$ cat config.mk
export PLATFORM = ihp-sg13g2
export DESIGN_NAME = spi_master
export DESIGN_NICKNAME = d
export VERILOG_FILES = /design/src/rtl/spi_master.sv
export SDC_FILE = /design/constraint.sdc
export NUM_CORES = 1
export LEC_CHECK = 0
export ABC_AREA = 1
export BUFFER_PORTS_ARGS = -buffer_cell sg13g2_buf_2
export CORE_UTILIZATION = 35
export DETAILED_ROUTE_END_ITERATION = 7
export GPL_TIMING_DRIVEN = 1
export SLEW_MARGIN = 20
export SYNTH_ARGS = -nofsm -noshare
export SYNTH_HDL_FRONTEND = slang
export SYNTH_SLANG_ARGS = --single-unit
$ cat constraint.sdc
create_clock -name clk -period 2.4 [get_ports clk]
set_input_delay 0.24 -clock clk [delete_from_list [all_inputs] [get_ports clk]]
set_output_delay 0.24 -clock clk [all_outputs]
set_load 0.01 [all_outputs]
$ cat src/rtl/spi_master.sv
// Single-transaction SPI mode-0 master: serialises {addr, rw, wdata} into a 16-bit frame and
// captures the read byte returned on miso. All outputs are registered.
module spi_master #(
  parameter int unsigned CLK_DIV = 4,
  parameter int unsigned GAP     = 8
) (
  input  logic       clk,
  input  logic       reset,
  input  logic       start,
  input  logic       rw,
  input  logic [6:0] addr,
  input  logic [7:0] wdata,
  output logic       busy,
  output logic       done,
  output logic [7:0] rdata,
  output logic       sclk_pin,
  output logic       cs_pin,
  output logic       mosi_pin,
  input  logic       miso_pin
);

  localparam int unsigned DivW = (CLK_DIV > 1) ? $clog2(CLK_DIV) : 1;
  localparam int unsigned GapW = (GAP > 1) ? $clog2(GAP) : 1;
  localparam logic [DivW-1:0] DivLast = DivW'(CLK_DIV - 1);
  localparam logic [DivW-1:0] DivOne  = DivW'(1);
  localparam logic [GapW-1:0] GapLast = GapW'(GAP - 1);
  localparam logic [GapW-1:0] GapOne  = GapW'(1);

  typedef enum logic [2:0] {StIdle, StSetup, StShift, StHold, StGap} state_e;

  state_e          state_q, state_d;
  logic [DivW-1:0] div_q, div_d;
  logic [GapW-1:0] gap_q, gap_d;
  logic [3:0]      bit_q, bit_d;
  // Frame bits still to be sent; the first bit goes straight to mosi when the frame starts.
  logic [14:0]     shift_q, shift_d;
  logic            rw_q, rw_d;
  logic [7:0]      rsr_q, rsr_d;
  logic [7:0]      rdata_q, rdata_d;
  logic            sclk_q, sclk_d;
  logic            cs_q, cs_d;
  logic            mosi_q, mosi_d;
  logic            busy_q, busy_d;
  logic            done_q, done_d;
  logic            half_end;

  assign half_end = (div_q == DivLast);

  always_comb begin
    state_d = state_q;
    div_d   = div_q;
    gap_d   = gap_q;
    bit_d   = bit_q;
    shift_d = shift_q;
    rw_d    = rw_q;
    rsr_d   = rsr_q;
    rdata_d = rdata_q;
    sclk_d  = sclk_q;
    cs_d    = cs_q;
    mosi_d  = mosi_q;
    busy_d  = busy_q;
    done_d  = 1'b0;

    case (state_q)
      StIdle: begin
        if (start) begin
          shift_d = {addr[5:0], rw, wdata};
          rw_d    = rw;
          mosi_d  = addr[6];
          cs_d    = 1'b0;
          busy_d  = 1'b1;
          div_d   = '0;
          bit_d   = '0;
          rsr_d   = '0;
          state_d = StSetup;
        end
      end
      StSetup: begin
        if (half_end) begin
          div_d   = '0;
          state_d = StShift;
        end else begin
          div_d = div_q + DivOne;
        end
      end
      StShift: begin
        if (half_end) begin
          div_d  = '0;
          sclk_d = ~sclk_q;
          if (!sclk_q) begin
            // Rising edge: data phase of a read occupies bits 8..15.
            if (bit_q[3] && rw_q) begin
              rsr_d = {rsr_q[6:0], miso_pin};
            end
          end else begin
            bit_d   = bit_q + 4'd1;
            mosi_d  = shift_q[14];
            shift_d = {shift_q[13:0], 1'b0};
            if (bit_q == 4'd15) begin
              mosi_d  = 1'b0;
              state_d = StHold;
            end
          end
        end else begin
          div_d = div_q + DivOne;
        end
      end
      StHold: begin
        if (half_end) begin
          div_d   = '0;
          cs_d    = 1'b1;
          done_d  = 1'b1;
          gap_d   = '0;
          state_d = StGap;
          if (rw_q) begin
            rdata_d = rsr_q;
          end
        end else begin
          div_d = div_q + DivOne;
        end
      end
      StGap: begin
        if (gap_q == GapLast) begin
          busy_d  = 1'b0;
          state_d = StIdle;
        end else begin
          gap_d = gap_q + GapOne;
        end
      end
      default: state_d = StIdle;
    endcase
  end

  always_ff @(posedge clk) begin
    if (reset) begin
      state_q <= StIdle;
      div_q   <= '0;
      gap_q   <= '0;
      bit_q   <= '0;
      shift_q <= '0;
      rw_q    <= 1'b0;
      rsr_q   <= '0;
      rdata_q <= '0;
      sclk_q  <= 1'b0;
      cs_q    <= 1'b1;
      mosi_q  <= 1'b0;
      busy_q  <= 1'b0;
      done_q  <= 1'b0;
    end else begin
      state_q <= state_d;
      div_q   <= div_d;
      gap_q   <= gap_d;
      bit_q   <= bit_d;
      shift_q <= shift_d;
      rw_q    <= rw_d;
      rsr_q   <= rsr_d;
      rdata_q <= rdata_d;
      sclk_q  <= sclk_d;
      cs_q    <= cs_d;
      mosi_q  <= mosi_d;
      busy_q  <= busy_d;
      done_q  <= done_d;
    end
  end

  assign busy     = busy_q;
  assign done     = done_q;
  assign rdata    = rdata_q;
  assign sclk_pin = sclk_q;
  assign cs_pin   = cs_q;
  assign mosi_pin = mosi_q;

endmodule

==> impl_metrics.ini, run 1 <==
[clock_network]
tritoncts = built
root_buffer = buf_4
numCtsBuffers = 9
cts.reportedPaths.clkPinSlew_ps = 50
clkLatencyLatePin_ps = 230
clock_sink_count = 49
postCtsSetupBuffers = 0
total_of_cells_resized_after_clock_tree_synthesis = 0
ctsHtreeMaxLevel = 3
cts-root-to-sink-buffers = 2
holdBufCountCts = 0

[drt]
metal4_length_um = 76
route.final.wire_length_um = 7300
drt_drc_violations_left = 0
routed-wl-metal3_um = 3230
avgViaCountPerCell = 4.96
wl_per_cell_um = 17.7
metal2Wirelength_um = 3990
final_antenna_net_count = 0
drt_iter0_markers = 160
dr.pass1.iters = 4
detailroute.via_count = 2045

[hold_path]
min-delay-start = reset
hold_path.class = in -> reg
timing.hold.worst_endpoint = bit_q[3]
holdPathStages = 2

[yosys]
post-synth-top-area-cell = dfrbpq_1
synth-warning-count = 1
yosysSeqAreaShare = 0.524
synthesized_instance_count = 310
synth_cell_types = 22
netlist.area_leader.share = 0.524
syn_avg_cell_area_um2 = 14.8
post_synth_instance_area_um2 = 4580
top_post_synthesis_cells_by_area = dfrbpq_1 (52%), a21oi_1 (10%), nand2_1 (7.0%)
synth_seq_cells = 49

[setup_path]
worst-path-buf-inv = 3
critPathMaxStageDelay_ps = 280
worst-r2r-setup-slack_ps = 910
worstSetupEndpointType = flip-flop
crit_top_cell = buf_1
crit_path_start_kind = flip-flop
cp_data_arrival_time_ps = 1600
rr_endpoint = shift_q[2]
rr_worst_depth = 8
cp.required_ps = 2510
critical_path_class = reg -> reg
timing.critical_path.cells = inv_4 -> nor3_2 -> nand2_2 -> a21oi_2 -> buf_1 -> buf_1 -> nand2b_1 -> a21oi_1
path_delay_family = buffers and inverters
maximum_fanout_count_along_the_critical_path = 8
worstReg2RegStart = state_q[1]
crit_slowest_cell = dfrbpq_1

[placement]
placedInstanceArea_um2 = 5210
dpl_wire_length_um = 5710
place_congestion = 0.477
placement.io_buffers = 32

[cells_and_area]
mostFrequentLayoutCells = a21oi_1 (51), dfrbpq_1 (49), tiehi (49)
areaGrowthSynthToFinish_pct = 17.3
mostFrequentLayoutCell = a21oi_1
antenna_cells = 0
layout.nets = 427
drive_above_1_share = 0.117
layout.core_utilization = 0.431
filler_cell_count = 819
final_design_area_no_fill_um2 = 5380

[power]
leakage_uw = 0.453
power_uw = 2280
sequentialPowerShare = 0.617
comb_power_share = 0.238
intPower_uw = 1720
clockPowerShare = 0.145
net-switching-power_uw = 554
p_per_area_nw_per_um2 = 423
sw_frac_of_total = 0.243
worst_ir_drop_vdd_v = 0.00388

[grt]
grt_first_pass_wirelength_um = 12200
globalRoute.totalOverflow = 0
grt_pass1_vias = 2142
globalRouteTotalUtil = 0.0480
grt_start_max_net_pins = 9
initial_antenna_violation_count = 0

[die]
well_tap_count = 0
floorplan.die.height_um = 149
placeableCoreArea_um2 = 12500
placementRows = 29
die-area_um2 = 22300
boundaryPins = 33
initial_utilization = 0.368
die_width_um = 149

[timing]
layout_min_cycle_time_ps = 1490
fin_crit_sh = 0.621
hold_viol = 0
drv_fanout = 0
final-max-slew-violation-count = 0
rsz0062_at_grt = false
tns_ps = 0
whs_ps = 153
worst_pin_slew_ps = 257
final.setup_skew_ps = 5.89
slew_headroom = 0.897
setup_viol_count_final = 0
achievable-frequency_mhz = 671

[job]
max-cap-violations = 0

[status]
run_status = finished clean
-- logic make-up after synthesis --
family                 share of synthesized area
other                                    0.00158
AND/OR/NAND/NOR                            0.241
flip-flops                                 0.524
AO/OA/AOI/OAI                              0.158
buffers and inverters                     0.0756
-- stage by stage --
step / cells / worst slack [ps]
after CTS: 412 / 908
after global placement: 396 / 938
after detailed placement: 396 / 932
final: 412 / 909
after floorplan: 358 / 1370
after global routing: 412 / 734
-- power groups by stage --
stage / Clock, uW / Combinational (uW) / Sequential, uW
finish: 331 / 542 / 1400
global route: 385 / 613 / 1420
CTS: 350 / 545 / 1410
detailed placement: 0 / 542 / 1420
global placement: 0 / 534 / 1420
floorplan: 0 / 454 / 1410
-- per-layer routing --
| metal | GRT usage | share of wire |
|---|---|---|
| Metal4 | 0 | 0.010 |
| Metal2 | 0.119 | 0.55 |
| Metal3 | 0.0772 | 0.44 |
| Metal5 | 0 | 0 |
-- how the worst max path moves through the flow --
stage	from	to	slack, ps	cells after the start
floorplan	state_q[1]	shift_q[0]	1370	7
finish	state_q[1]	shift_q[2]	910	8
detailed placement	state_q[1]	shift_q[2]	930	8
global route	state_q[1]	shift_q[2]	730	8
global placement	state_q[1]	shift_q[1]	940	8
CTS	state_q[1]	shift_q[12]	910	8
-- synthesized netlist by cell type --
cell and count:
nor3_1 7, a21oi_2 1, nor2_1 26, nand3_1 6, nor3_2 1, tiehi 1, a21oi_1 51, dfrbpq_1 49
o21ai_1 27, inv_1 31, nor2b_1 28, buf_2 3, nand2_1 44, nand2b_1 16, buf_1 6, and2_1 1
nor2_2 2, buf_8 1, inv_4 1, nand2_2 2, and3_1 1, buf_4 5
-- sequential cells by signal (all words and copies together), names as in the netlist --
name	cells
gap_q	3
cs_pin	1
div_q	2
shift_q	15
bit_q	4
sclk_pin	1
done	1
rsr_q	8
busy	1
rdata	8
mosi_pin	1
rw_q	1
state_q	3
-- final cells by class --
cell class / count / area [um2] / area share
clock buffers: 9 / 131 / 0.0243
multi-input cells: 213 / 1830 / 0.340
inverters: 32 / 180 / 0.0334
tie cells: 49 / 356 / 0.0661
clock inverters: 7 / 38.1 / 0.00709
repair buffers: 53 / 443 / 0.0823
flip-flops and latches: 49 / 2400 / 0.447
Power figures use the tool's default switching activity.
==> run 2: changes to the inputs <==
ABC_AREA = 0   (was 1)
clock period = 1.3 ns   (was 2.4 ns; I/O delays follow)
==> run 2 against run 1 <==
Against the previous run: worst hold slack got worse by 95 ps; clock skew grew 4.8 ps; total power increased by 69%; sequential share of layout area is 1.9 points lower; critical path type unchanged; critical endpoint is now rdata[7].
==> impl_metrics.ini, run 2 <==
[status]
run_status = finished clean

[placement]
placed_instances = 388
dpl_wire_length_um = 6330
place_congestion = 0.476
placement.io_buffers = 32

[setup_path]
worst-r2r-setup-slack_ps = 120
worstReg2RegStart = state_q[1]
cp_data_arrival_time_ps = 1290
worstSetupEndpointType = flip-flop
crit_end = rdata[7]
crit_path_start_kind = flip-flop
critical_path.startpoint = state_q[1]
maximum_fanout_count_along_the_critical_path = 7
rr_worst_depth = 6
critical_path_class = reg -> reg
cp.required_ps = 1420
rr_endpoint = rdata[7]

[cells_and_area]
registers.top_by_ff_count = shift_q
drive_above_1_share = 0.126
final_cell_count_no_fill = 406
filler_cell_count = 857
mostFrequentLayoutCells = dfrbpq_1 (49), tiehi (49), buf_2 (40)
antenna_cells = 0
areaGrowthSynthToFinish_pct = 17.9
layout.nets = 421
largest_reg_flops = 15

[drt]
route.final.wire_length_um = 8320
final_antenna_net_count = 0
drt_iter0_markers = 114
metal2Wirelength_um = 4250
wl_per_cell_um = 20.5
routed-wl-metal3_um = 3850
dr.pass1.iters = 4
detailroute.via_count = 2255
metal4_length_um = 223
avgViaCountPerCell = 5.55
drt_drc_violations_left = 0

[timing]
final.setup_skew_ps = 10.7
worst_pin_slew_ps = 234
slew_headroom = 0.907
achievable-frequency_mhz = 849
fin_crit_sh = 0.906
setup_viol_count_final = 0
rsz0062_at_grt = false
tns_ps = 0
layout_min_cycle_time_ps = 1180
drv_fanout = 0
final-max-slew-violation-count = 0
hold_viol = 0

[power]
leakage_uw = 0.484
worst_ir_drop_vdd_v = 0.00960
p_per_area_nw_per_um2 = 685

[clock_network]
tritoncts = built
numCtsBuffers = 9
cts-root-to-sink-buffers = 2
root_buffer = buf_4
ctsHtreeMaxLevel = 3
clock_sink_count = 49
clkLatencyLatePin_ps = 240
cts.reportedPaths.clkPinSlew_ps = 50

[grt]
grt_start_max_net_pins = 9
globalRoute.totalOverflow = 0
grt_pass1_vias = 2387
globalRouteTotalUtil = 0.0519
grt_first_pass_wirelength_um = 14000
initial_antenna_violation_count = 0

[job]
max-cap-violations = 0

[die]
placementRows = 30
die-area_um2 = 23000
placeableCoreArea_um2 = 13200
floorplan.die.height_um = 152
well_tap_count = 0
initial_utilization = 0.361
die_width_um = 152
boundaryPins = 33

[yosys]
post-synth-top-area-cell = dfrbpq_1
synthesized_instance_count = 294
flip_flop_cell_with_the_highest_count_after_synthesis = dfrbpq_1
syn_avg_cell_area_um2 = 16.2
synth_seq_cells = 49
top_post_synthesis_cells_by_area = dfrbpq_1 (50%), a21oi_1 (7.4%), nand3_1 (5.1%)
netlist.area_leader.share = 0.504
synth_most_common_cell = dfrbpq_1
synth-warning-count = 1
synth_common_cells = dfrbpq_1 (49), a21oi_1 (39), nand2_1 (33), nand3_1 (27), o21ai_1 (27)
yosysSeqAreaShare = 0.504
synth_cell_types = 31
post_synth_instance_area_um2 = 4760

[hold_path]
holdPathStages = 2
hold_path.class = in -> reg
[run 2: cell count changes in the layout (fill, tap and decap cells not counted), moves of 6 or more]
cell / change
nor2b_1: -21
a21o_1: +15
nor2_1: -14
a21oi_1: -12
nand4_1: +8
inv_1: -25
mux2_1: +6
buf_2: +8
nand3_1: +21
nand2_1: -11
buf_1: +10
[run 2: power breakdown]
group | total [uW] | internal, uW | switching [uW]
Clock | 627 | 272 | 355
Combinational | 907 | 344 | 562
Sequential | 2310 | 2240 | 66.6
[run 2: final cells by class]
class / count / area, um2 / area share
sequential: 49 / 2400 / 0.428
multi-input combinational: 215 / 2070 / 0.368
clock buffer: 9 / 131 / 0.0233
timing repair buffer: 71 / 588 / 0.105
inverter: 6 / 32.7 / 0.00582
tie: 49 / 356 / 0.0634
clock inverter: 7 / 38.1 / 0.00679
[run 2: cell families after synthesis]
logic type	share of synthesized area
flip-flops	0.504
AND/OR/NAND/NOR	0.234
buffers and inverters	0.0599
XOR/XNOR	0.00610
multiplexers	0.0229
other	0.00152
AO/OA/AOI/OAI	0.171
[run 2: through the flow]
stage / power (uW) / hold slack, ps / area (um2) / worst slack [ps] / util
floorplan: 3060 / 244 / 5110 / 249 / -
global placement: 3220 / 282 / 5420 / 113 / 0.412
detailed placement: 3230 / 286 / 5420 / 113 / 0.412
CTS: 3860 / 43.6 / 5590 / 92.9 / 0.424
global route: 4060 / 39.7 / 5610 / 16.1 / 0.426
finish: 3840 / 57.7 / 5610 / 123 / 0.426
[run 2: worst max-delay path, cell delays in order, from the launching register on]
cell and delay (ps):
dfrbpq_1 220, buf_1 150, nand3b_1 180, nor3_2 210, buf_2 160, nand2b_1 80
a21oi_1 60
[run 2: how the worst min path moves through the flow]
stage,start,endpoint
2_1_floorplan,wdata[0],shift_q[0]
3_3_place_gp,rsr_q[4],rdata[4]
3_5_place_dp,rsr_q[4],rdata[4]
4_1_cts,reset,rsr_q[3]
5_1_grt,reset,rsr_q[3]
6_report,reset,rsr_q[3]
[run 2: layer usage]
metal | track usage | part of all wire
Metal5 | 0 | 0
Metal4 | 0 | 0.027
Metal3 | 0.0835 | 0.46
Metal2 | 0.130 | 0.51
[run 2: what timing repair did]
| item | CTS | global route |
|---|---|---|
| setup buffers | 0 | 2 |
| resized for setup | 0 | 4 |
| hold buffers | 0 | 0 |
| endpoints found under the setup margin | 0 | 14 |
==> run 3: changes to the inputs <==
clock period = 1.1 ns   (was 1.3 ns; I/O delays follow)
==> run 3 against run 2 <==
Against the previous run: combinational power rose by 40%; cell area increased by 4.5%; cell count rose by 3.9%; highest routed layer unchanged; die area did not move; critical path depth unchanged; worst hold slack improved by 5.3 ps; largest power group unchanged; critical endpoint is now bit_q[1]; utilization increased by 1.9 points.
==> impl_metrics.ini, run 3 (synthesized netlist as in run 2, its figures left out) <==
[drt]
drt_iter0_markers = 78
dr.pass1.iters = 4
final_antenna_net_count = 0
drt_drc_violations_left = 0
route.final.wire_length_um = 8580
avgViaCountPerCell = 5.44
wl_per_cell_um = 20.3
detailroute.via_count = 2296

[placement]
placement.setup.worst_slack_ps = 14.5
dpl_wire_length_um = 6620
placed_instances = 402
placement.io_buffers = 32
place_congestion = 0.475
placedInstanceArea_um2 = 5540

[clock_network]
root_buffer = buf_4
tritoncts = built
holdBufCountCts = 0
cts-root-to-sink-buffers = 2
clock_sink_count = 49
ctsHtreeMaxLevel = 3
numCtsBuffers = 9
clkLatencyLatePin_ps = 230
cts.reportedPaths.clkPinSlew_ps = 50

[die]
well_tap_count = 0
initial_utilization = 0.361
placeableCoreArea_um2 = 13200
boundaryPins = 33
die-area_um2 = 23000
placementRows = 30
floorplan.die.height_um = 152
die_width_um = 152

[timing]
setup_viol_count_final = 0
rsz0062_at_grt = true
final.setup_skew_ps = 7.07
fin_crit_sh = 0.953
layout_min_cycle_time_ps = 1050
hold_viol = 0
final-max-slew-violation-count = 0
worst_pin_slew_ps = 194
postLayoutSetupSlackWorst_ps = 51.7
achievable-frequency_mhz = 954
slew_headroom = 0.923
drv_fanout = 0

[cells_and_area]
layout.nets = 437
filler_cell_count = 862
final_design_area_no_fill_um2 = 5860
largest_reg_flops = 15
registers.top_by_ff_count = shift_q
drive_above_1_share = 0.178
final_cell_count_no_fill = 422
mostFrequentLayoutCells = tiehi (49), buf_2 (46), dfrbpq_1 (43)
antenna_cells = 0
mostFrequentLayoutCell = tiehi
areaGrowthSynthToFinish_pct = 23.2

[grt]
globalRoute.totalOverflow = 0
grt_first_pass_wirelength_um = 14200
grt_pass1_vias = 2402
initial_antenna_violation_count = 0
globalRouteTotalUtil = 0.0528
metal3_use_gr = 0.0856
global_route.peak_usage_layer = Metal2
grt_start_max_net_pins = 9
grt_util_metal4 = 0
grtUsagemetal2 = 0.131

[setup_path]
maximum_fanout_count_along_the_critical_path = 8
critical_path.startpoint = state_q[0]
cp.required_ps = 1210
rr_worst_depth = 6
worst-r2r-setup-slack_ps = 50
rr_endpoint = bit_q[1]
crit_path_start_kind = flip-flop
crit_end = bit_q[1]
critical_path_class = reg -> reg
worstSetupEndpointType = flip-flop
worstReg2RegStart = state_q[0]
cp_data_arrival_time_ps = 1160

[power]
sw_frac_of_total = 0.252
sequentialPowerShare = 0.578
worst_ir_drop_vdd_v = 0.00765
intPower_uw = 3540
net-switching-power_uw = 1190
p_per_area_nw_per_um2 = 807
leakage_uw = 0.469
clockPowerShare = 0.154
comb_power_share = 0.268

[status]
run_status = finished clean

[job]
max-cap-violations = 0

[hold_path]
hold_path.class = in -> reg
## run 3: cell count changes in the layout (fill, tap and decap cells not counted), sizes merged
| cell | previous run | this run |
|---|---|---|
| buf | 80 | 96 |
## run 3: power by group through the flow
stage | sequential [uW] | clock [uW] | combinational [uW]
2_1_floorplan | 2740 | 0 | 876
3_3_place_gp | 2760 | 0 | 1130
3_5_place_dp | 2760 | 0 | 1140
4_1_cts | 2730 | 767 | 1150
5_1_grt | 2750 | 834 | 1410
6_report | 2740 | 728 | 1270
## run 3: area by class of cell
class / instances / area, um2 / area share
Timing Repair Buffer: 87 / 809 / 0.138
Clock buffer: 9 / 131 / 0.0223
Clock inverter: 7 / 38.1 / 0.00650
Multi-Input combinational cell: 215 / 2080 / 0.356
Sequential cell: 49 / 2410 / 0.411
Inverter: 6 / 32.7 / 0.00557
Tie cell: 49 / 356 / 0.0607
## run 3: routing by layer
layer | wire length [um] | vias up
Metal5 | 0 | -
Metal3 | 3860 | 16
Metal4 | 97 | 0
Metal2 | 4620 | 1006
Metal1 | - | 1274
## run 3: critical path, cell delays in order, from the launching register on
cell and delay, ps:
dfrbpq_2 210, nor2_1 110, buf_4 150, buf_1 90, and4_1 200, nand3b_1 100
a21oi_1 70
## run 3: timing repair
item | CTS | global route
endpoints found under the setup margin | 7 | 35
setup buffers | 0 | 5
cloned | 0 | 0
pin swaps | 0 | 5
resized for setup | 1 | 30
## run 3: per-stage QoR
step,TNS [ps],hold slack [ps],util,power (uW)
floorplan,0,224,-,3620
global placement,0,282,0.421,3890
detailed placement,0,282,0.421,3900
CTS,0,46.3,0.434,4640
global route,-67.7,34.0,0.445,5000
finish,0,63.0,0.445,4730
## run 3: how the worst min path moves through the flow
stage                     startpoint  depth (start not counted)         end
after global placement      rsr_q[4]                          2    rdata[4]
after detailed placement    rsr_q[4]                          2    rdata[4]
final                       wdata[0]                          3  shift_q[0]
after floorplan             wdata[0]                          2  shift_q[0]
after global routing        wdata[0]                          3  shift_q[0]
after CTS                   wdata[0]                          3  shift_q[0]
